`config.mk`:
```
export PLATFORM = ihp-sg13g2
export DESIGN_NAME = servo_ramp_ctrl
export DESIGN_NICKNAME = d
export VERILOG_FILES = /design/src/rtl/servo_ramp_ctrl.sv
export SDC_FILE = /design/constraint.sdc
export NUM_CORES = 1
export LEC_CHECK = 0
export BUFFER_PORTS_ARGS = -buffer_cell sg13g2_buf_2
export CAP_MARGIN = 15
export CORE_MARGIN = 24
export CORE_UTILIZATION = 59
export CTS_BUF_LIST = sg13g2_buf_4
export CTS_CLUSTER_SIZE = 6
export DETAILED_ROUTE_END_ITERATION = 6
export PLACE_DENSITY_LB_ADDON = 0.08
export SYNTH_ARGS = -nofsm -noshare
export SYNTH_HDL_FRONTEND = slang
export SYNTH_SLANG_ARGS = --single-unit
```
`constraint.sdc`:
```
create_clock -name clk -period 5.6 [get_ports clk]
set_clock_uncertainty 0.05 [all_clocks]
set_input_delay 0.28 -clock clk [delete_from_list [all_inputs] [get_ports clk]]
set_output_delay 0.28 -clock clk [all_outputs]
set_load 0.05 [all_outputs]
```
`src/rtl/servo_ramp_ctrl.sv`:
```
// servo_ramp_ctrl: slew-limited servo pulse-width sequencer with PWM frame strobe.
// Optional feature: define SERVO_AUTO_SWEEP_EN to let IDLE self-issue MIN/MAX sweep targets.
module servo_ramp_ctrl #(
    parameter int unsigned FRAME_CLKS  = 480000,
    parameter int unsigned MIN_US      = 1000,
    parameter int unsigned MAX_US      = 2000,
    parameter int unsigned CENTER_US   = 1500,
    parameter int unsigned STEP_US     = 10,
    parameter int unsigned HOLD_FRAMES = 5
) (
    input  logic        clk,
    input  logic        resetb,
    input  logic        cmd_valid,
    input  logic [15:0] cmd_target,
    output logic        cmd_ready,
    output logic        frame_tick,
    output logic [15:0] pos_us,
    output logic        busy,
    output logic        done
);
    localparam int CW = $clog2(FRAME_CLKS);
    localparam int HW = $clog2(HOLD_FRAMES + 1);
    localparam logic [15:0] MIN_W  = 16'(MIN_US);
    localparam logic [15:0] MAX_W  = 16'(MAX_US);
    localparam logic [15:0] STEP_W = 16'(STEP_US);

    typedef enum logic [1:0] {IDLE, RAMP, HOLD} state_t;

    state_t          state_q;
    logic [CW-1:0]   cnt_q, cnt_d;
    logic [HW-1:0]   hold_q;
    logic [15:0]     pos_q, tgt_q;
    logic            ready_q, busy_q, done_q;
    logic [15:0]     clamped, diff;
    logic            up, close;
`ifdef SERVO_AUTO_SWEEP_EN
    logic            sweep_hi_q;
`endif

    assign frame_tick = (cnt_q == CW'(FRAME_CLKS - 1));
    assign cnt_d      = frame_tick ? '0 : cnt_q + 1'b1;
    assign clamped    = (cmd_target < MIN_W) ? MIN_W : (cmd_target > MAX_W) ? MAX_W : cmd_target;
    assign up         = tgt_q > pos_q;
    assign diff       = up ? tgt_q - pos_q : pos_q - tgt_q;
    assign close      = diff <= STEP_W;
    assign cmd_ready  = ready_q;
    assign busy       = busy_q;
    assign done       = done_q;
    assign pos_us     = pos_q;

    // Free-running frame counter; the strobe marks its last count.
    always_ff @(posedge clk or negedge resetb) begin
        if (!resetb) cnt_q <= '0;
        else         cnt_q <= cnt_d;
    end

    // Sequencer: accept target in IDLE, step once per frame in RAMP, settle in HOLD.
    always_ff @(posedge clk or negedge resetb) begin
        if (!resetb) begin
            state_q <= IDLE;
            pos_q   <= 16'(CENTER_US);
            tgt_q   <= 16'(CENTER_US);
            hold_q  <= '0;
            ready_q <= 1'b1;
            busy_q  <= 1'b0;
            done_q  <= 1'b0;
`ifdef SERVO_AUTO_SWEEP_EN
            sweep_hi_q <= 1'b1;
`endif
        end else begin
            done_q <= 1'b0;
            case (state_q)
                IDLE: begin
                    if (cmd_valid) begin
                        tgt_q   <= clamped;
                        state_q <= RAMP;
                        ready_q <= 1'b0;
                        busy_q  <= 1'b1;
                    end
`ifdef SERVO_AUTO_SWEEP_EN
                    else if (frame_tick) begin
                        tgt_q      <= sweep_hi_q ? MAX_W : MIN_W;
                        sweep_hi_q <= !sweep_hi_q;
                        state_q    <= RAMP;
                        ready_q    <= 1'b0;
                        busy_q     <= 1'b1;
                    end
`endif
                end
                RAMP: begin
                    if (frame_tick) begin
                        if (close) begin
                            pos_q   <= tgt_q;
                            hold_q  <= '0;
                            state_q <= HOLD;
                        end else begin
                            pos_q <= up ? pos_q + STEP_W : pos_q - STEP_W;
                        end
                    end
                end
                HOLD: begin
                    if (frame_tick) begin
                        if (hold_q == HW'(HOLD_FRAMES - 1)) begin
                            done_q  <= 1'b1;
                            ready_q <= 1'b1;
                            busy_q  <= 1'b0;
                            state_q <= IDLE;
                        end else begin
                            hold_q <= hold_q + 1'b1;
                        end
                    end
                end
                default: state_q <= IDLE;
            endcase
        end
    end
endmodule
```
==> out/results.ini <==
[route]
route.layer.metal2.wl_um=7380
routedWlPerCell_um=24.3
routed-wl-metal4_um=535
vias_per_cell=6.58
routed_wl_um=14400
detailed_routing_iterations_pass_1=4
detail-route-antenna-nets=0
drt_first_iter_violations=295
drc=0
metal3WireLength_um=6500
routed-via-count=3895

[logic_synthesis]
synth.largest_area_cell=sg13g2_dfrbpq_1
synth_top_cell_area_share_pct=34.5
synth_nets=567
yosysUniqueCellTypes=36
netlist_area_um2=7670
synthesis.instances=548
synthTopCellsByCount=sg13g2_nand2_1, sg13g2_dfrbpq_1, sg13g2_nor2_1, sg13g2_o21ai_1, sg13g2_inv_1
yosys_register_bits=54
synth-seq-area-share_pct=34.5
simple_gate_area_share_of_the_yosys_netlist_pct=32.9
ys.warnings.count=1
synthMuxAreaShare_pct=2.60
synth_flop_cell=sg13g2_dfrbpq_1
synthXorXnorAreaFrac_pct=6.25
yosys.cell_count.top_type=sg13g2_nand2_1
synth_comb_area_leader=simple AND/OR/NAND/NOR gates
most_area_consuming_cells_after_synthesis=sg13g2_dfrbpq_1, sg13g2_o21ai_1, sg13g2_nand2_1, sg13g2_nor2_1, sg13g2_xnor2_1
synth_compound_area_share_pct=13.5
post_synth.cell_area_avg_um2=14.0

[timing]
layout_setup_ws_ns=2.33
worst_max_slew_margin_expressed_relative_to_the_limit_pct=82.3
clock.fmax_ghz=0.306
worst-slew-pin-transition_ns=0.445
report.final.hold_viol_count=0
final_max_slew_viol_count=0
period_share_pct=58.3
setup-tns-final_ns=0
finalWorstPathRequiredPeriod_ns=3.27
rsz_0062_raised_after_global_routing=false
setup_viol=0
fanout_violations=0

[clock_network]
cts.repair.resized=0
cts_setup_buffers=0
tritoncts=built
tritoncts.num_buffers=9
worst_skew_pair.late_latency_ns=0.23
cts.sinks=54
clock_tree.root_cell=sg13g2_buf_4
clkTransAtPathRegs_ns=0.05
clock_tree.buffer_depth=2
htree_num_levels=3
holdBufCountCts=0

[die]
coreArea_um2=12500
start_util_pct=61.5
pin_count=39
die-height_um=162
die_x_um=162
n_tap_cell=0
std_cell_rows=29
die_area_um2=26200

[setup_path]
critical-path-top-delay-family=simple AND/OR/NAND/NOR gates
setup.worst_path.start_class=flip-flop
critical_path_arrival_ns=3.32
r2r_setup_slack_ns=2.33
critical_path_most_common_cell=sg13g2_buf_1
worst_setup_path_end_kind=flip-flop
worst_r2r_startpoint=pos_us[0]
worst-path-buf-inv=4
critPathRequiredTime_ns=5.65
worstPathCellList=nor2b_2, o21ai_1, o21ai_1, nand3_1, a22oi_1, buf_1, buf_1, mux2_1, xor2_1, a21oi_1, nor4_1, and4_1, buf_1, buf_1, or4_1, nand4_1
critical_path_class=flip-flop to flip-flop
critPathMaxFanout=8
worstSetupStartpoint=pos_us[0]
crit_path_max_incr_delay_ns=0.32
crit_path_top_delay_cell=sg13g2_a22oi_1

[status]
run_status=finished clean

[place]
port-buffer-count=38
preCtsSetupSlack_ns=2.38
hpwl_um=11700
place.gp.congestion=0.517
numPlacedInstances=581

[power]
leakagePower_uw=0.322
vdd.ir_drop.worst_v=0.00125
power-per-cell-area_nw_per_um2=86.0

[global_routing]
first_global_vias=3897
grt_usage_pct=7.64
global_route_wire_length_before_repair_um=23800
overflow=0
grt_start_max_net_pins=9
grt_antenna_before_repair=0

[layout]
total_nets_final=611
layout-drive-gt1-share_pct=9.80
syn2layout_area_growth_pct=2.15
num_antenna_cells=0
multiInputGateArea_um2=4240
final-instance-count-excl-fill=592
regArea_um2=2650
filler_cell_count=663

[min_path]
hold_class=input pin to flip-flop
min-delay-start=cmd_target[2]

[job]
max_cap_viol_count=0

## placed cells by master, fill, tap and decap left out, types with 12 or more instances in the layout
| master | count |
|---|---|
| sg13g2_a21oi_1 | 21 |
| sg13g2_a22oi_1 | 18 |
| sg13g2_and2_1 | 19 |
| sg13g2_buf_1 | 37 |
| sg13g2_buf_2 | 38 |
| sg13g2_dfrbpq_1 | 54 |
| sg13g2_inv_1 | 37 |
| sg13g2_nand2_1 | 56 |
| sg13g2_nand2b_1 | 17 |
| sg13g2_nand3_1 | 28 |
| sg13g2_nand3b_1 | 12 |
| sg13g2_nand4_1 | 14 |
| sg13g2_nor2_1 | 49 |
| sg13g2_nor3_1 | 13 |
| sg13g2_o21ai_1 | 49 |
| sg13g2_or4_1 | 12 |
| sg13g2_xnor2_1 | 18 |
| sg13g2_xor2_1 | 15 |
## where the power goes
part / switching (uW) / internal [uW]
combinational: 13.3 / 8.58
sequential: 1.33 / 513
clock: 77.5 / 60.3
total: 92.0 / 582
## cell type report
class	instances	area share, %
clock buffer	9	1.67
clock inverter	2	0.139
inverter	35	2.43
multi-input combinational	417	54.2
sequential	54	33.8
timing repair buffer	75	7.83
## registers in the layout, indices dropped and copies added (netlist names)
| name | count |
|---|---|
| cnt_q | 19 |
| pos_us | 16 |
| tgt_q | 11 |
| hold_q | 3 |
| state_q | 2 |
| busy | 1 |
| cmd_ready | 1 |
| done | 1 |
## path summary, 6_finish.rpt
kind / endpoint / depth (start not counted)
worst max register to register: pos_us[4] / 16
max in group asynchronous: cnt_q[10] / 3
worst max-delay path: pos_us[4] / 16
min in group asynchronous: pos_us[2] / 1
worst min register to register: cnt_q[3] / 1
worst min-delay path: tgt_q[2] / 2
## per-stage QoR
stage / cell area, um2 / util, % / total power, uW / hold WS, ns
global placement: 7690 / 61.7 / 543 / 0.215
CTS: 7830 / 62.8 / 679 / 0.123
floorplan: 7670 / - / 531 / 0.205
finish: 7830 / 62.8 / 674 / 0.136
detailed placement: 7690 / 61.7 / 543 / 0.226
global route: 7830 / 62.8 / 693 / 0.124
## logic make-up (layout without fill, tap and decap cells)
| kind of cell | count (synthesis) | in the layout |
|---|---|---|
| buffers and inverters | 77 | 121 |
| AO/OA/AOI/OAI | 103 | 103 |
| multiplexers | 11 | 11 |
| flip-flops | 54 | 54 |
| AND/OR/NAND/NOR | 270 | 270 |
| XOR/XNOR | 33 | 33 |
## worst register-to-register path, delay by kind of cell, from the launching register on
kind	cells	stage delay (ns)
DFF	1	0.25
xor gates and xnor gates	1	0.08
AOI/OAI and AO/OA	4	0.73
muxes	1	0.20
and+or+nand+nor	6	1.10
buffers and inverters	4	0.73
## routing by layer
| metal | vias to the layer above | track usage, % | part of all wire (%) |
|---|---|---|---|
| Metal1 | 2022 | - | - |
| Metal2 | 1767 | 19.2 | 51 |
| Metal3 | 106 | 12.1 | 45 |
| Metal4 | 0 | 0 | 3.7 |
| Metal5 | - | 0 | 0 |
Power figures use the tool's default switching activity.
